<file path="config.mk">
export PLATFORM = asap7
export DESIGN_NAME = dkong3_sub_mixer_flat
export DESIGN_NICKNAME = d
export VERILOG_FILES = /design/src/rtl/dkong3_audio_pkg.sv /design/src/rtl/dkong3_sub_mixer_if.sv /design/src/rtl/dkong3_dc_block.sv /design/src/rtl/dkong3_sub_mixer.sv /design/src/flat_wrapper.sv
export SDC_FILE = /design/constraint.sdc
export NUM_CORES = 1
export LEC_CHECK = 0
export BUFFER_PORTS_ARGS = -buffer_cell BUFx4_ASAP7_75t_R
export CAP_MARGIN = 5
export CORE_ASPECT_RATIO = 0.7
export CORE_UTILIZATION = 45
export CORNER = WC
export DETAILED_ROUTE_END_ITERATION = 7
export SYNTH_ARGS = -nofsm -noshare
export SYNTH_HDL_FRONTEND = slang
export SYNTH_SLANG_ARGS = --single-unit
</file>
<file path="constraint.sdc">
# times in ps, capacitances in fF
create_clock -name I_CLK -period 3130 [get_ports I_CLK]
set_input_delay 626 -clock I_CLK [delete_from_list [all_inputs] [get_ports I_CLK]]
set_output_delay 626 -clock I_CLK [all_outputs]
set_load 1 [all_outputs]
</file>
<file path="src/rtl/dkong3_audio_pkg.sv">
// Shared types and arithmetic helpers for the DK3 sub-CPU audio mixer and its DC blocker.
package dkong3_audio_pkg;

   typedef enum logic [1:0] {
      IDLE   = 2'd0,
      ACCUM  = 2'd1,
      OUTPUT = 2'd2,
      FILTER = 2'd3
   } state_e;

   function automatic int acc_width(input int in_w, input int gain_w, input int num_ch);
      return in_w + gain_w + 1 + $clog2(num_ch);
   endfunction

   // Inverted-offset rule: (2^(in_w-1)-1) - s; the caller keeps the low in_w bits as signed.
   function automatic logic [31:0] conv_offset(input logic [31:0] s, input int in_w);
      logic [31:0] mid;
      mid = (32'd1 << (in_w - 1)) - 32'd1;
      return mid - s;
   endfunction

   function automatic logic sat_clips(input logic signed [63:0] v, input int w);
      logic signed [63:0] hi;
      logic signed [63:0] lo;
      hi = (64'sd1 <<< (w - 1)) - 64'sd1;
      lo = -hi - 64'sd1;
      return (v > hi) || (v < lo);
   endfunction

   function automatic logic signed [63:0] saturate(input logic signed [63:0] v, input int w);
      logic signed [63:0] hi;
      logic signed [63:0] lo;
      hi = (64'sd1 <<< (w - 1)) - 64'sd1;
      lo = -hi - 64'sd1;
      if (v > hi) return hi;
      if (v < lo) return lo;
      return v;
   endfunction

endpackage

</file>
<file path="src/rtl/dkong3_sub_mixer_if.sv">
// Sample-side bus of the DK3 sub mixer: per-channel inputs, mixed output and status.
interface dkong3_sub_mixer_if #(
   parameter int NUM_CH = 2,
   parameter int IN_W   = 16,
   parameter int GAIN_W = 8,
   parameter int OUT_W  = 16
);
   import dkong3_audio_pkg::*;

   // I_SAMPLE_CE is a one-cycle offer with no back-pressure: it is accepted only while
   // O_BUSY is low; an offer made while O_BUSY is high is dropped and latches O_OVERRUN.
   // O_VALID is a one-cycle pulse qualifying O_SAMPLE/O_CLIP; there is no ready on that side.
   logic                       I_SAMPLE_CE;
   logic [NUM_CH*IN_W-1:0]     I_SAMPLES;
   logic [NUM_CH*GAIN_W-1:0]   I_GAIN;
   logic [NUM_CH-1:0]          I_MUTE;
   logic [OUT_W-1:0]           O_SAMPLE;
   logic                       O_VALID;
   logic                       O_CLIP;
   logic                       O_BUSY;
   logic                       O_OVERRUN;
   state_e                     O_DBG_STATE;

   modport master (
      output I_SAMPLE_CE, I_SAMPLES, I_GAIN, I_MUTE,
      input  O_SAMPLE, O_VALID, O_CLIP, O_BUSY, O_OVERRUN, O_DBG_STATE
   );

   modport slave (
      input  I_SAMPLE_CE, I_SAMPLES, I_GAIN, I_MUTE,
      output O_SAMPLE, O_VALID, O_CLIP, O_BUSY, O_OVERRUN, O_DBG_STATE
   );

endinterface

</file>
<file path="src/rtl/dkong3_dc_block.sv">
// One-pole DC blocker y = x - x_prev + y_prev - (y_prev >>> DC_SHIFT), saturated to OUT_W.
module dkong3_dc_block
   import dkong3_audio_pkg::*;
#(
   parameter int OUT_W    = 16,
   parameter int DC_SHIFT = 8
) (
   input  logic                    clk_i,
   input  logic                    rst_i,
   input  logic                    en_i,
   input  logic signed [OUT_W-1:0] x_i,
   output logic signed [OUT_W-1:0] y_o,
   output logic                    clip_o
);
   logic signed [OUT_W-1:0] x_prev_q;
   logic signed [OUT_W-1:0] y_prev_q;
   logic signed [63:0]      y_raw;

   always_comb begin
      y_raw  = 64'(x_i) - 64'(x_prev_q) + 64'(y_prev_q) - 64'(y_prev_q >>> DC_SHIFT);
      y_o    = OUT_W'(saturate(y_raw, OUT_W));
      clip_o = sat_clips(y_raw, OUT_W);
   end

   // History advances only when the filtered sample is actually emitted.
   always_ff @(posedge clk_i or posedge rst_i) begin
      if (rst_i) begin
         x_prev_q <= '0;
         y_prev_q <= '0;
      end else if (en_i) begin
         x_prev_q <= x_i;
         y_prev_q <= y_o;
      end
   end

endmodule

</file>
<file path="src/rtl/dkong3_sub_mixer.sv">
// Time-multiplexed gain/mute mixer for the DK3 sub-CPU APU streams, one multiplier shared
// across channels. Optional DC blocker after the mix when DCBLOCK_EN is defined.
module dkong3_sub_mixer
   import dkong3_audio_pkg::*;
#(
   parameter int NUM_CH   = 2,
   parameter int IN_W     = 16,
   parameter int GAIN_W   = 8,
   parameter int OUT_W    = 16,
   parameter int DC_SHIFT = 8
) (
   input logic               I_CLK,
   input logic               I_RESET,
   dkong3_sub_mixer_if.slave bus
);
   localparam int ACC_W  = acc_width(IN_W, GAIN_W, NUM_CH);
   localparam int PROD_W = IN_W + GAIN_W + 1;
   localparam int IDX_W  = (NUM_CH > 1) ? $clog2(NUM_CH) : 1;
   localparam logic [IDX_W-1:0] LAST_IDX = IDX_W'(NUM_CH - 1);

   state_e                  state_q, state_d;
   logic [IDX_W-1:0]        idx_q, idx_d;
   logic signed [ACC_W-1:0] acc_q, acc_d;
   logic [IN_W-1:0]         snap_s_q [NUM_CH];
   logic [IN_W-1:0]         snap_s_d [NUM_CH];
   logic [GAIN_W-1:0]       snap_g_q [NUM_CH];
   logic [GAIN_W-1:0]       snap_g_d [NUM_CH];
   logic [NUM_CH-1:0]       snap_m_q, snap_m_d;
   logic [OUT_W-1:0]        sample_q, sample_d;
   logic                    valid_q, valid_d;
   logic                    clip_q, clip_d;
   logic                    overrun_q, overrun_d;

   logic signed [IN_W-1:0]   conv;
   logic signed [GAIN_W:0]   gain_s;
   logic signed [PROD_W-1:0] term;
   logic signed [ACC_W-1:0]  acc_sum;
   logic signed [63:0]       mix_r;
   logic [OUT_W-1:0]         mix_sat;
   logic                     mix_clip;

`ifdef DCBLOCK_EN
   logic signed [OUT_W-1:0] x_q, x_d;
   logic                    xclip_q, xclip_d;
   logic signed [OUT_W-1:0] dc_y;
   logic                    dc_clip;

   dkong3_dc_block #(.OUT_W(OUT_W), .DC_SHIFT(DC_SHIFT)) u_dc_block (
      .clk_i  (I_CLK),
      .rst_i  (I_RESET),
      .en_i   (state_q == OUTPUT),
      .x_i    (x_q),
      .y_o    (dc_y),
      .clip_o (dc_clip)
   );
`endif

   // Datapath for the channel selected by idx_q; acc_sum is the accumulator after this channel.
   always_comb begin
      conv   = IN_W'(conv_offset(32'(snap_s_q[idx_q]), IN_W));
      gain_s = signed'({1'b0, snap_g_q[idx_q]});
      if (snap_m_q[idx_q]) term = '0;
      else                 term = PROD_W'(conv) * PROD_W'(gain_s);
      acc_sum  = acc_q + ACC_W'(term);
      mix_r    = 64'(acc_sum >>> (GAIN_W - 1));
      mix_sat  = OUT_W'(saturate(mix_r, OUT_W));
      mix_clip = sat_clips(mix_r, OUT_W);
   end

   always_comb begin
      state_d   = state_q;
      idx_d     = idx_q;
      acc_d     = acc_q;
      snap_s_d  = snap_s_q;
      snap_g_d  = snap_g_q;
      snap_m_d  = snap_m_q;
      sample_d  = sample_q;
      valid_d   = 1'b0;
      clip_d    = 1'b0;
      overrun_d = overrun_q;
`ifdef DCBLOCK_EN
      x_d       = x_q;
      xclip_d   = xclip_q;
`endif
      if (bus.I_SAMPLE_CE && (state_q != IDLE)) overrun_d = 1'b1;

      unique case (state_q)
         IDLE: begin
            if (bus.I_SAMPLE_CE) begin
               for (int c = 0; c < NUM_CH; c++) begin
                  snap_s_d[c] = bus.I_SAMPLES[c*IN_W +: IN_W];
                  snap_g_d[c] = bus.I_GAIN[c*GAIN_W +: GAIN_W];
               end
               snap_m_d = bus.I_MUTE;
               acc_d    = '0;
               idx_d    = '0;
               state_d  = ACCUM;
            end
         end
         ACCUM: begin
            acc_d = acc_sum;
            idx_d = idx_q + IDX_W'(1);
            // The final channel's sum is saturated on the way into OUTPUT so the result
            // is visible during the OUTPUT cycle itself.
            if (idx_q == LAST_IDX) begin
               state_d = OUTPUT;
`ifdef DCBLOCK_EN
               x_d     = mix_sat;
               xclip_d = mix_clip;
`else
               sample_d = mix_sat;
               valid_d  = 1'b1;
               clip_d   = mix_clip;
`endif
            end
         end
         OUTPUT: begin
`ifdef DCBLOCK_EN
            sample_d = dc_y;
            valid_d  = 1'b1;
            clip_d   = xclip_q | dc_clip;
            state_d  = FILTER;
`else
            state_d  = IDLE;
`endif
         end
         default: state_d = IDLE;
      endcase
   end

   always_ff @(posedge I_CLK or posedge I_RESET) begin
      if (I_RESET) begin
         state_q   <= IDLE;
         idx_q     <= '0;
         acc_q     <= '0;
         for (int c = 0; c < NUM_CH; c++) begin
            snap_s_q[c] <= '0;
            snap_g_q[c] <= '0;
         end
         snap_m_q  <= '0;
         sample_q  <= '0;
         valid_q   <= 1'b0;
         clip_q    <= 1'b0;
         overrun_q <= 1'b0;
`ifdef DCBLOCK_EN
         x_q       <= '0;
         xclip_q   <= 1'b0;
`endif
      end else begin
         state_q   <= state_d;
         idx_q     <= idx_d;
         acc_q     <= acc_d;
         snap_s_q  <= snap_s_d;
         snap_g_q  <= snap_g_d;
         snap_m_q  <= snap_m_d;
         sample_q  <= sample_d;
         valid_q   <= valid_d;
         clip_q    <= clip_d;
         overrun_q <= overrun_d;
`ifdef DCBLOCK_EN
         x_q       <= x_d;
         xclip_q   <= xclip_d;
`endif
      end
   end

   assign bus.O_SAMPLE    = sample_q;
   assign bus.O_VALID     = valid_q;
   assign bus.O_CLIP      = clip_q;
   assign bus.O_BUSY      = (state_q != IDLE);
   assign bus.O_OVERRUN   = overrun_q;
   assign bus.O_DBG_STATE = state_q;

endmodule

</file>
<file path="src/flat_wrapper.sv">
// flat-port wrapper written by rule: the top's interface ports become plain ports
module dkong3_sub_mixer_flat import dkong3_audio_pkg::*;
#(
   parameter int NUM_CH   = 2,
   parameter int IN_W     = 16,
   parameter int GAIN_W   = 8,
   parameter int OUT_W    = 16,
   parameter int DC_SHIFT = 8
)
  (I_CLK, I_RESET, bus_I_SAMPLE_CE, bus_I_SAMPLES, bus_I_GAIN, bus_I_MUTE, bus_O_SAMPLE, bus_O_VALID, bus_O_CLIP, bus_O_BUSY, bus_O_OVERRUN, bus_O_DBG_STATE);
  dkong3_sub_mixer_if #(.NUM_CH(NUM_CH), .IN_W(IN_W), .GAIN_W(GAIN_W), .OUT_W(OUT_W)) bus_i ();
  input logic I_CLK;
  input logic I_RESET;
  input wire logic [$bits(bus_i.I_SAMPLE_CE)-1:0] bus_I_SAMPLE_CE;
  input wire logic [$bits(bus_i.I_SAMPLES)-1:0] bus_I_SAMPLES;
  input wire logic [$bits(bus_i.I_GAIN)-1:0] bus_I_GAIN;
  input wire logic [$bits(bus_i.I_MUTE)-1:0] bus_I_MUTE;
  output wire logic [$bits(bus_i.O_SAMPLE)-1:0] bus_O_SAMPLE;
  output wire logic [$bits(bus_i.O_VALID)-1:0] bus_O_VALID;
  output wire logic [$bits(bus_i.O_CLIP)-1:0] bus_O_CLIP;
  output wire logic [$bits(bus_i.O_BUSY)-1:0] bus_O_BUSY;
  output wire logic [$bits(bus_i.O_OVERRUN)-1:0] bus_O_OVERRUN;
  output wire logic [$bits(bus_i.O_DBG_STATE)-1:0] bus_O_DBG_STATE;
  assign bus_i.I_SAMPLE_CE = bus_I_SAMPLE_CE;
  assign bus_i.I_SAMPLES = bus_I_SAMPLES;
  assign bus_i.I_GAIN = bus_I_GAIN;
  assign bus_i.I_MUTE = bus_I_MUTE;
  assign bus_O_SAMPLE = bus_i.O_SAMPLE;
  assign bus_O_VALID = bus_i.O_VALID;
  assign bus_O_CLIP = bus_i.O_CLIP;
  assign bus_O_BUSY = bus_i.O_BUSY;
  assign bus_O_OVERRUN = bus_i.O_OVERRUN;
  assign bus_O_DBG_STATE = bus_i.O_DBG_STATE;
  dkong3_sub_mixer #(.NUM_CH(NUM_CH), .IN_W(IN_W), .GAIN_W(GAIN_W), .OUT_W(OUT_W), .DC_SHIFT(DC_SHIFT)) u_core (.I_CLK(I_CLK), .I_RESET(I_RESET), .bus(bus_i));
endmodule
</file>
==> results of run 1 <==
[area by class of cell]
class | count | area (um^2)
multi-input combinational | 1084 | 128
clock buffer | 9 | 1.57
clock inverter | 7 | 1.27
inverter | 220 | 9.68
tie | 98 | 4.29
sequential | 98 | 37.1
fill | 2140 | 208
tap | 124 | 3.62
timing repair buffer | 87 | 8.56
[per-stage QoR]
step	hold slack, ps	std cells	setup WS [ps]
5_1_grt	90.6	1727	1155
4_1_cts	86.6	1727	1239
2_1_floorplan	81.2	1589	1428
3_3_place_gp	88.6	1711	1273
3_5_place_dp	85.2	1711	1247
6_report	88.0	1727	1235
[registers in the layout (all words and copies together), names as in the netlist]
| signal | flops |
|---|---|
| u_core.snap_g_q | 16 |
| u_core.snap_s_q | 32 |
| u_core.bus.O_CLIP | 1 |
| u_core.snap_m_q | 2 |
| u_core.bus.O_SAMPLE | 16 |
| u_core.bus.O_OVERRUN | 1 |
| u_core.acc_q | 26 |
| u_core.bus.O_DBG_STATE | 2 |
| u_core.idx_q | 1 |
| u_core.bus.O_VALID | 1 |
[cell usage in the layout, fill, tap and decap left out, types with 26 or more instances in the layout]
| master | instances |
|---|---|
| NAND2x1_ASAP7_75t_R | 142 |
| AND3x1_ASAP7_75t_R | 70 |
| OA211x2_ASAP7_75t_R | 26 |
| INVx1_ASAP7_75t_R | 218 |
| FAx1_ASAP7_75t_R | 95 |
| XNOR2x2_ASAP7_75t_R | 58 |
| TIEHIx1_ASAP7_75t_R | 98 |
| OA21x2_ASAP7_75t_R | 103 |
| OR3x1_ASAP7_75t_R | 61 |
| AND2x2_ASAP7_75t_R | 150 |
| DFFASRHQNx1_ASAP7_75t_R | 98 |
| XOR2x2_ASAP7_75t_R | 26 |
| MAJx2_ASAP7_75t_R | 26 |
| BUFx4_ASAP7_75t_R | 74 |
| AO21x1_ASAP7_75t_R | 52 |
| OR2x2_ASAP7_75t_R | 33 |
[per-layer routing]
metal  GRT usage, %  vias to the layer above
M1                -                     4882
M2             23.9                     7459
M3             17.4                      654
M4             3.48                       68
M5             1.52                        0
M6                0                        0
M7                0                        -
[final timing paths]
| kind | to | slack (ps) | cells past startpoint |
|---|---|---|---|
| worst min register to register | u_core.bus.O_SAMPLE[15] | 88 | 1 |
| worst max register to register | u_core.bus.O_SAMPLE[8] | 1235 | 29 |
| worst max-delay path | u_core.bus.O_SAMPLE[8] | 1235 | 29 |
| max in group asynchronous | u_core.snap_s_q[4] | 2345 | 3 |
| worst min-delay path | u_core.bus.O_SAMPLE[15] | 88 | 1 |
| min in group asynchronous | u_core.acc_q[2] | 593 | 2 |
[kinds of logic (layout without fill, tap and decap cells)]
| logic type | after synthesis | after routing |
|---|---|---|
| and+or+nand+nor | 545 | 545 |
| AOI/OAI and AO/OA | 331 | 331 |
| buffers and inverters | 309 | 323 |
| adders and majority gates | 121 | 121 |
| DFF | 98 | 98 |
| xor gates and xnor gates | 87 | 87 |
| other | 1 | 98 |
[worst max-delay path: cells and delay by family (launching register included)]
kind,cells,cell delay (ps)
flip-flops,1,83
buffers and inverters,5,390
XOR/XNOR,4,239
AO/OA/AOI/OAI,7,308
adder cells (fa/ha/maj),6,474
AND/OR/NAND/NOR,7,337
==> flow_metrics.tcl, run 1 <==
set metrics [dict create \
    ys_seq_area_share_pct 20.4 \
    slowest_stage "FAx1_ASAP7_75t_R" \
    synthTopCellsByArea "DFFASRHQNx1_ASAP7_75t_R, FAx1_ASAP7_75t_R, AND2x2_ASAP7_75t_R" \
    start_util_pct 45.4 \
    areaGrowthSynthToFinish_pct 6.59 \
    synth_simple_gate_area_share_pct 27.5 \
    yosys_warnings 1 \
    max_capacitance_violation_count 0 \
    min_period_ps 1895 \
    route.m3.wl_um 1750 \
    start_to_end_type_of_the_worst_setup_path "reg2reg" \
    fraction_of_final_layout_cells_with_drive_strength_greater_than_1_pct 35.4 \
    synth_area_um2 183 \
    holdCritPathClass "reg2reg" \
    postLayoutCoreUtil_pct 48.4 \
    min_period_over_period_pct 60.5 \
    end_kind "flop" \
    postSynthRegisterBits 98 \
    drtAntennaViolNets 0 \
    crit_reg_reg_startpoint "u_core.idx_q" \
    dominantRegCellSynth "DFFASRHQNx1_ASAP7_75t_R" \
    wirelength_um 3730 \
    yosys.cell_types.count 52 \
    crit_path_max_incr_delay_ps 135 \
    cts_inserted_buffers 9 \
    slew-limit-headroom_pct 26.6 \
    synth_area_per_cell_um2 0.122 \
    placement.io_buffers 74 \
    cts_root_buffer "BUFx8_ASAP7_75t_R" \
    worst-endpoint-arrival_ps 1943 \
    die_y_um 18.9 \
    postPlaceCellArea_um2 192 \
    detailedPlacementHpwl_um 3030 \
    grt_first_pass_wirelength_um 6090 \
    hold_buffers 0 \
    antenna_cells 0 \
    postCtsResizedCells 0 \
    dieWidth_um 26.1 \
    dieArea_um2 491 \
    routed_via_density 7.56 \
    synth-xor-area-share_pct 7.67 \
    cts_post_setup_buffers_inserted 0 \
    ys_top_cells_by_count "INVx1_ASAP7_75t_R, AND2x2_ASAP7_75t_R, NAND2x1_ASAP7_75t_R, OA21x2_ASAP7_75t_R, DFFASRHQNx1_ASAP7_75t_R" \
    post-route-drc-count 0 \
    rows 62 \
    routed.top_layer "M5" \
    status "complete, no violations" \
    worst_hold_startpoint "u_core.bus.O_SAMPLE[15]" \
    synth_compound_area_share_pct 22.7 \
    clkSinkCount 98 \
    gp_congestion 0.588 \
    yosysTopAreaCellShare_pct 20.4 \
    grt.total_usage_pct 9.42 \
    synthArstFlopShare_pct 100 \
    worst_skew_pair.late_latency_ps 89 \
    largest_family_of_logic_cells_by_synthesized_area "simple AND/OR/NAND/NOR gates" \
    core_region_area_um2 402 \
    fin_setup_tns_ps 0 \
    netlist_instances 1492 \
    setup_violations 0 \
    synth.largest_area_cell "DFFASRHQNx1_ASAP7_75t_R" \
    remaining_global_route_overflow 0 \
    route.detailed.wl_per_inst_um 2.16 \
    critPathLaunchType "flop" \
    pin_count_of_the_biggest_net_entering_global_routing 74 \
    tritoncts_clock_tree "done" \
    layout.cell_area.non_filler_um2 195 \
    worst_path_fanout_max 38 \
    most_frequent_cell_on_critical_path "FAx1_ASAP7_75t_R" \
    worstMarginPinSlew_ps 235 \
    clock.fmax_mhz 528 \
    yosys.area_share.adder_pct 12.5 \
    hold_viol_final 0 \
    drv_slew 0 \
    ioPinCount 75 \
    number_of_optimization_iterations_in_the_first_detailed_route_pass 4 \
    drt-m2-wl_um 1550 \
    layout.nets 1746 \
    htree_num_levels 3 \
    yosysMostFrequentCell "INVx1_ASAP7_75t_R" \
    cts.clk_slew.worst_paths_ps 31 \
    cp-startpoint "u_core.idx_q" \
    clock_path_buffers 2 \
    m4WireLength_um 370 \
    detail_route.iter0.violations 389 \
    first_global_vias 12200 \
    vias 13100 \
    rsz0062_at_grt "no" \
    cp.required_ps 3179 \
    clock_skew_ps 8.35 \
]
Power of run 1 is left out: the tool's default activity adds up to more than one toggle a clock period on the data nets, which glitch-free logic cannot reach.
==> inputs of run 2 (changes only) <==
--- a/config.mk
+++ b/config.mk
@@ -5,12 +5,14 @@
 export SDC_FILE = /design/constraint.sdc
 export NUM_CORES = 1
 export LEC_CHECK = 0
+export ABC_AREA = 1
 export BUFFER_PORTS_ARGS = -buffer_cell BUFx4_ASAP7_75t_R
 export CAP_MARGIN = 5
 export CORE_ASPECT_RATIO = 0.7
 export CORE_UTILIZATION = 45
 export CORNER = WC
 export DETAILED_ROUTE_END_ITERATION = 7
+export PLACE_DENSITY = 0.66
 export SYNTH_ARGS = -nofsm -noshare
 export SYNTH_HDL_FRONTEND = slang
 export SYNTH_SLANG_ARGS = --single-unit
==> constraint.sdc (replaced) <==
# times in ps, capacitances in fF
create_clock -name I_CLK -period 1650 [get_ports I_CLK]
set_input_delay 330 -clock I_CLK [delete_from_list [all_inputs] [get_ports I_CLK]]
set_output_delay 330 -clock I_CLK [all_outputs]
set_load 1 [all_outputs]
==> flow_metrics.tcl, run 2 <==
set metrics [dict create \
    crit_path_end "u_core.bus.O_SAMPLE[0]" \
    start_to_end_type_of_the_worst_setup_path "reg2reg" \
    end_kind "flop" \
    die_y_um 18.3 \
    drt-m2-wl_um 1360 \
    slowest_stage "DFFASRHQNx1_ASAP7_75t_R" \
    buffers_and_inverters_on_the_worst_path 10 \
    drv_slew 0 \
    clock_path_buffers 2 \
    netlist_instances 1475 \
    min_period_ps 1562 \
    max_reg_flops 32 \
    start_util_pct 45.3 \
    sequential_cell_area_um2 37.1 \
    detailedPlacementHpwl_um 2640 \
    ys_top_cells_by_count "INVx1_ASAP7_75t_R, NOR2x1_ASAP7_75t_R, NAND2x1_ASAP7_75t_R, AND2x2_ASAP7_75t_R, AO21x1_ASAP7_75t_R" \
    cts_root_buffer "BUFx8_ASAP7_75t_R" \
    remaining_global_route_overflow 0 \
    first_global_vias 11100 \
    slew-limit-headroom_pct 10.4 \
    drtAntennaViolNets 0 \
    worstMarginPinSlew_ps 287 \
    antenna_cells 0 \
    grt.total_usage_pct 8.68 \
    tritoncts_clock_tree "done" \
    yosysTopAreaCellShare_pct 21.8 \
    postSynthRegisterBits 98 \
    synth_area_um2 170 \
    routed_via_density 6.71 \
    detail_route.iter0.violations 249 \
    yosysMostFrequentCell "INVx1_ASAP7_75t_R" \
    ys_seq_area_share_pct 21.8 \
    rr_worst_depth 34 \
    grt_first_pass_wirelength_um 5360 \
    areaGrowthSynthToFinish_pct 8.13 \
    dominantRegCellSynth "DFFASRHQNx1_ASAP7_75t_R" \
    cp.required_ps 1703 \
    yosys_warnings 1 \
    crit_reg_reg_startpoint "u_core.idx_q" \
    route.m3.wl_um 1520 \
    clock.fmax_mhz 640 \
    critical-path-top-delay-family "buffers and inverters" \
    synthArstFlopShare_pct 100 \
    worst_path_fanout_max 36 \
    critPathLaunchType "flop" \
    largest_registers "u_core.snap_s_q: 32 flops, u_core.acc_q: 26 flops" \
    dieWidth_um 25.3 \
    dp_slack_ps 7.94 \
    post-route-drc-count 0 \
    status "complete, no violations" \
    cts.clk_slew.worst_paths_ps 30 \
    core_region_area_um2 376 \
    synthTopCellsByArea "DFFASRHQNx1_ASAP7_75t_R, FAx1_ASAP7_75t_R, NOR2x1_ASAP7_75t_R" \
    htree_num_levels 3 \
    placement.io_buffers 74 \
    layout.nets 1754 \
    synth.largest_area_cell "DFFASRHQNx1_ASAP7_75t_R" \
    worst_hold_startpoint "u_core.bus.O_OVERRUN" \
    crit_path_max_incr_delay_ps 117 \
    worst_r2r_endpoint "u_core.bus.O_SAMPLE[0]" \
    hold_viol_final 0 \
    synth_area_per_cell_um2 0.116 \
    min_period_over_period_pct 94.7 \
    top_register "u_core.snap_s_q" \
    fin_setup_tns_ps 0 \
    max_capacitance_violation_count 0 \
    holdCritPathClass "reg2reg" \
    setup.reg_to_reg.worst_slack_ps 88 \
    most_used_cells_in_the_layout_excluding_fill_and_tap_cells "INVx1_ASAP7_75t_R, NOR2x1_ASAP7_75t_R, NAND2x1_ASAP7_75t_R" \
    fin_hold_ws_ps 98.0 \
    m4WireLength_um 255 \
    pin_count_of_the_biggest_net_entering_global_routing 76 \
    cp-startpoint "u_core.idx_q" \
    wirelength_um 3200 \
    rsz0062_at_grt "no" \
    worst-endpoint-arrival_ps 1615 \
    fraction_of_final_layout_cells_with_drive_strength_greater_than_1_pct 22.7 \
    hold_buffers 0 \
    final_common_cell "INVx1_ASAP7_75t_R" \
    cts_inserted_buffers 9 \
    number_of_optimization_iterations_in_the_first_detailed_route_pass 4 \
    gp_congestion 0.593 \
    route.detailed.wl_per_inst_um 1.85 \
    fillers 2013 \
    multi_input_comb_area_um2 113 \
    dieArea_um2 462 \
    vias 11600 \
    rows 60 \
    finalWorstSetupSlack_ps 88.0 \
    worst_skew_pair.late_latency_ps 83 \
    setup_violations 0 \
    yosys.cell_types.count 36 \
    clkSinkCount 98 \
    most_frequent_cell_on_critical_path "OAI21x1_ASAP7_75t_R" \
    critical_path_depth 34 \
    ioPinCount 75 \
    clock_skew_ps 6.50 \
]
-- run 2: cell count changes after synthesis, moves of 45 or more --
cell,previous run,this run
INVx1_ASAP7_75t_R,219,294
AND3x1_ASAP7_75t_R,70,8
AO21x1_ASAP7_75t_R,53,102
OR3x1_ASAP7_75t_R,61,5
AOI21x1_ASAP7_75t_R,21,75
OAI21x1_ASAP7_75t_R,20,78
XOR2x2_ASAP7_75t_R,26,72
OA21x2_ASAP7_75t_R,103,10
XNOR2x2_ASAP7_75t_R,58,13
NOR2x1_ASAP7_75t_R,21,173
-- run 2: cell type report --
type                       count  area share, %
timing repair buffer         101           5.36
tie                           98           2.33
sequential                    98           20.2
multi-input combinational    995           61.5
tap                          120           1.90
inverter                     303           7.29
clock inverter                 6          0.483
clock buffer                  10          0.949
-- run 2: cells by family after synthesis --
kind of cell	count (synthesis)	share of synthesized area (%)
adder cells (fa/ha/maj)	102	11.9
AND/OR/NAND/NOR	509	27.8
buffers and inverters	381	11.7
flip-flops	98	21.8
AO/OA/AOI/OAI	296	18.5
other	1	0.0257
XOR/XNOR	88	8.31
-- run 2: per-stage QoR --
stage | std cells | util, % | instance area (um^2)
after floorplan | 1572 | - | 175
after detailed placement | 1707 | 48.1 | 181
after global routing | 1731 | 49.0 | 184
after global placement | 1707 | 48.1 | 181
final | 1731 | 49.0 | 184
after CTS | 1723 | 48.8 | 184
-- run 2: routing by layer --
metal  up-vias  global-route usage (%)  share of wire, %
M1        4424                       -                 -
M2        6565                    22.7                43
M3         553                    16.6                48
M4          81                    1.74               8.0
M5           0                    1.47               1.9
M6           0                       0                 0
M7           -                       0                 0
-- run 2: worst register-to-register path: cells and delay by family, from the launching register on --
family | cells | stage delay (ps)
AND/OR/NAND/NOR | 10 | 382
XOR/XNOR | 2 | 149
AO/OA/AOI/OAI | 8 | 260
adder cells (fa/ha/maj) | 4 | 271
buffers and inverters | 10 | 354
flip-flops | 1 | 117
-- run 2: worst min path at each step --
stage                             endpoint  slack, ps  cells after the start
floorplan           u_core.bus.O_SAMPLE[0]         97                      2
global placement      u_core.bus.O_OVERRUN         98                      2
detailed placement    u_core.bus.O_OVERRUN         99                      2
CTS                   u_core.bus.O_OVERRUN         99                      2
global route          u_core.bus.O_OVERRUN        105                      2
finish                u_core.bus.O_OVERRUN         98                      2
-- run 2: repair_timing --
item / in CTS / in global routing
resized for setup: 0 / 0
setup buffers: 0 / 8
setup endpoints to repair: 0 / 16
Power of run 2 is left out for the same reason.
==> inputs of run 3 (changes only) <==
--- a/config.mk
+++ b/config.mk
@@ -13,6 +13,7 @@
 export CORNER = WC
 export DETAILED_ROUTE_END_ITERATION = 7
 export PLACE_DENSITY = 0.66
+export RECOVER_POWER = 25
 export SYNTH_ARGS = -nofsm -noshare
 export SYNTH_HDL_FRONTEND = slang
 export SYNTH_SLANG_ARGS = --single-unit
==> flow_metrics.tcl, run 3 (synthesized netlist as in run 2, its figures left out) <==
set metrics [dict create \
    grt_first_pass_wirelength_um 5360 \
    crit_reg_reg_startpoint "u_core.idx_q" \
    route.m3.wl_um 1520 \
    placement.io_buffers 74 \
    clock.fmax_mhz 640 \
    worstMarginPinSlew_ps 577 \
    drv_slew 101 \
    gp_congestion 0.593 \
    gr-usage-m4_pct 1.74 \
    worst_path_fanout_max 36 \
    grt.m3_usage_pct 16.6 \
    worst_skew_pair.late_latency_ps 83 \
    die_y_um 18.3 \
    buffers_and_inverters_on_the_worst_path 10 \
    areaGrowthSynthToFinish_pct 8.08 \
    critPathLaunchType "flop" \
    largest_registers "u_core.snap_s_q: 32 flops, u_core.acc_q: 26 flops" \
    max_capacitance_violation_count 0 \
    clkSinkCount 98 \
    post-route-drc-count 0 \
    min_period_ps 1562 \
    tritoncts_clock_tree "done" \
    worst_hold_startpoint "u_core.bus.O_OVERRUN" \
    rsz0062_at_grt "no" \
    fraction_of_final_layout_cells_with_drive_strength_greater_than_1_pct 22.6 \
    vias 11600 \
    htree_num_levels 3 \
    dieArea_um2 462 \
    min_period_over_period_pct 94.7 \
    cp.required_ps 1703 \
    failing_checks "slew limit" \
    final_common_cell "INVx1_ASAP7_75t_R" \
    most_congested_layer_reported_by_global_routing "M2" \
    fillers 2012 \
    most_used_cells_in_the_layout_excluding_fill_and_tap_cells "INVx1_ASAP7_75t_R, NOR2x1_ASAP7_75t_R, NAND2x1_ASAP7_75t_R" \
    ioPinCount 75 \
    clock_path_buffers 2 \
    clock_skew_ps 6.47 \
    worst-endpoint-arrival_ps 1615 \
    most_frequent_cell_on_critical_path "OAI21x1_ASAP7_75t_R" \
    start_util_pct 45.3 \
    route.detailed.wl_per_inst_um 1.85 \
    cts.clk_slew.worst_paths_ps 30 \
    max_reg_flops 32 \
    holdCritPathClass "reg2reg" \
    pin_count_of_the_biggest_net_entering_global_routing 76 \
    cts_inserted_buffers 9 \
    m4WireLength_um 256 \
    hold_buffers 0 \
    drt-m2-wl_um 1360 \
    first_global_vias 11100 \
    top_register "u_core.snap_s_q" \
    wirelength_um 3200 \
    critical-path-top-delay-family "buffers and inverters" \
    cp-startpoint "u_core.idx_q" \
    crit_path_max_incr_delay_ps 117 \
    remaining_global_route_overflow 0 \
    start_to_end_type_of_the_worst_setup_path "reg2reg" \
    grt.total_usage_pct 8.68 \
    end_kind "flop" \
    core_region_area_um2 376 \
    slew-limit-headroom_pct -80.3 \
    routed_via_density 6.71 \
    detail_route.iter0.violations 249 \
    cts_root_buffer "BUFx8_ASAP7_75t_R" \
    detailedPlacementHpwl_um 2640 \
    antenna_cells 0 \
    status "finished, violations left" \
    fin_setup_tns_ps 0 \
    rows 60 \
    number_of_optimization_iterations_in_the_first_detailed_route_pass 4 \
    setup_violations 0 \
    slowest_stage "DFFASRHQNx1_ASAP7_75t_R" \
    drtAntennaViolNets 0 \
    hold_viol_final 0 \
    dieWidth_um 25.3 \
    layout.nets 1754 \
    global_route.usage.m2_pct 22.7 \
]
-- run 3: tightest hold or removal path, stage by stage (launching register included) --
cell	delay, ps
DFFASRHQNx1_ASAP7_75t_R	80
INVx1_ASAP7_75t_R	16
AO21x1_ASAP7_75t_R	28
-- run 3: cell type report --
type	instances	area, um^2	share of cell area, %
tie cells	98	4.29	2.33
multi-input cells	995	113	61.6
repair buffers	101	9.84	5.34
clock inverters	6	0.889	0.483
well taps	120	3.50	1.90
flip-flops and latches	98	37.1	20.2
inverters	303	13.4	7.27
clock buffers	10	1.75	0.950
-- run 3: through the flow --
| step | instances | hold WS (ps) | util, % | cell area (um^2) | worst slack [ps] |
|---|---|---|---|---|---|
| 2_1_floorplan | 1572 | 96.7 | - | 175 | 6.16 |
| 3_3_place_gp | 1707 | 98.3 | 48.1 | 181 | 37.6 |
| 3_5_place_dp | 1707 | 99.2 | 48.1 | 181 | 7.94 |
| 4_1_cts | 1723 | 99.2 | 48.8 | 184 | 2.93 |
| 5_1_grt | 1731 | 105 | 49.0 | 184 | 1.27 |
| 6_report | 1731 | 98.0 | 49.0 | 184 | 88.0 |
-- run 3: final timing paths --
check,to,slack (ps),depth (start not counted)
max in group asynchronous,u_core.snap_g_q[3],854,3
max reg2reg,u_core.bus.O_SAMPLE[0],88,34
min,u_core.bus.O_OVERRUN,98,2
max,u_core.bus.O_SAMPLE[0],88,34
min reg2reg,u_core.bus.O_OVERRUN,98,2
min in group asynchronous,u_core.acc_q[7],420,2
-- run 3: what timing repair did --
item,4_1_cts,5_1_grt
gates resized for setup,0,0
setup buffers,0,8
setup endpoints to repair,0,16
-- run 3: layer usage --
metal | share of wire, % | vias up
M7 | 0 | -
M6 | 0 | 0
M5 | 1.9 | 0
M4 | 8.0 | 81
M3 | 48 | 555
M2 | 43 | 6562
M1 | - | 4424
Power of run 3 is left out for the same reason.
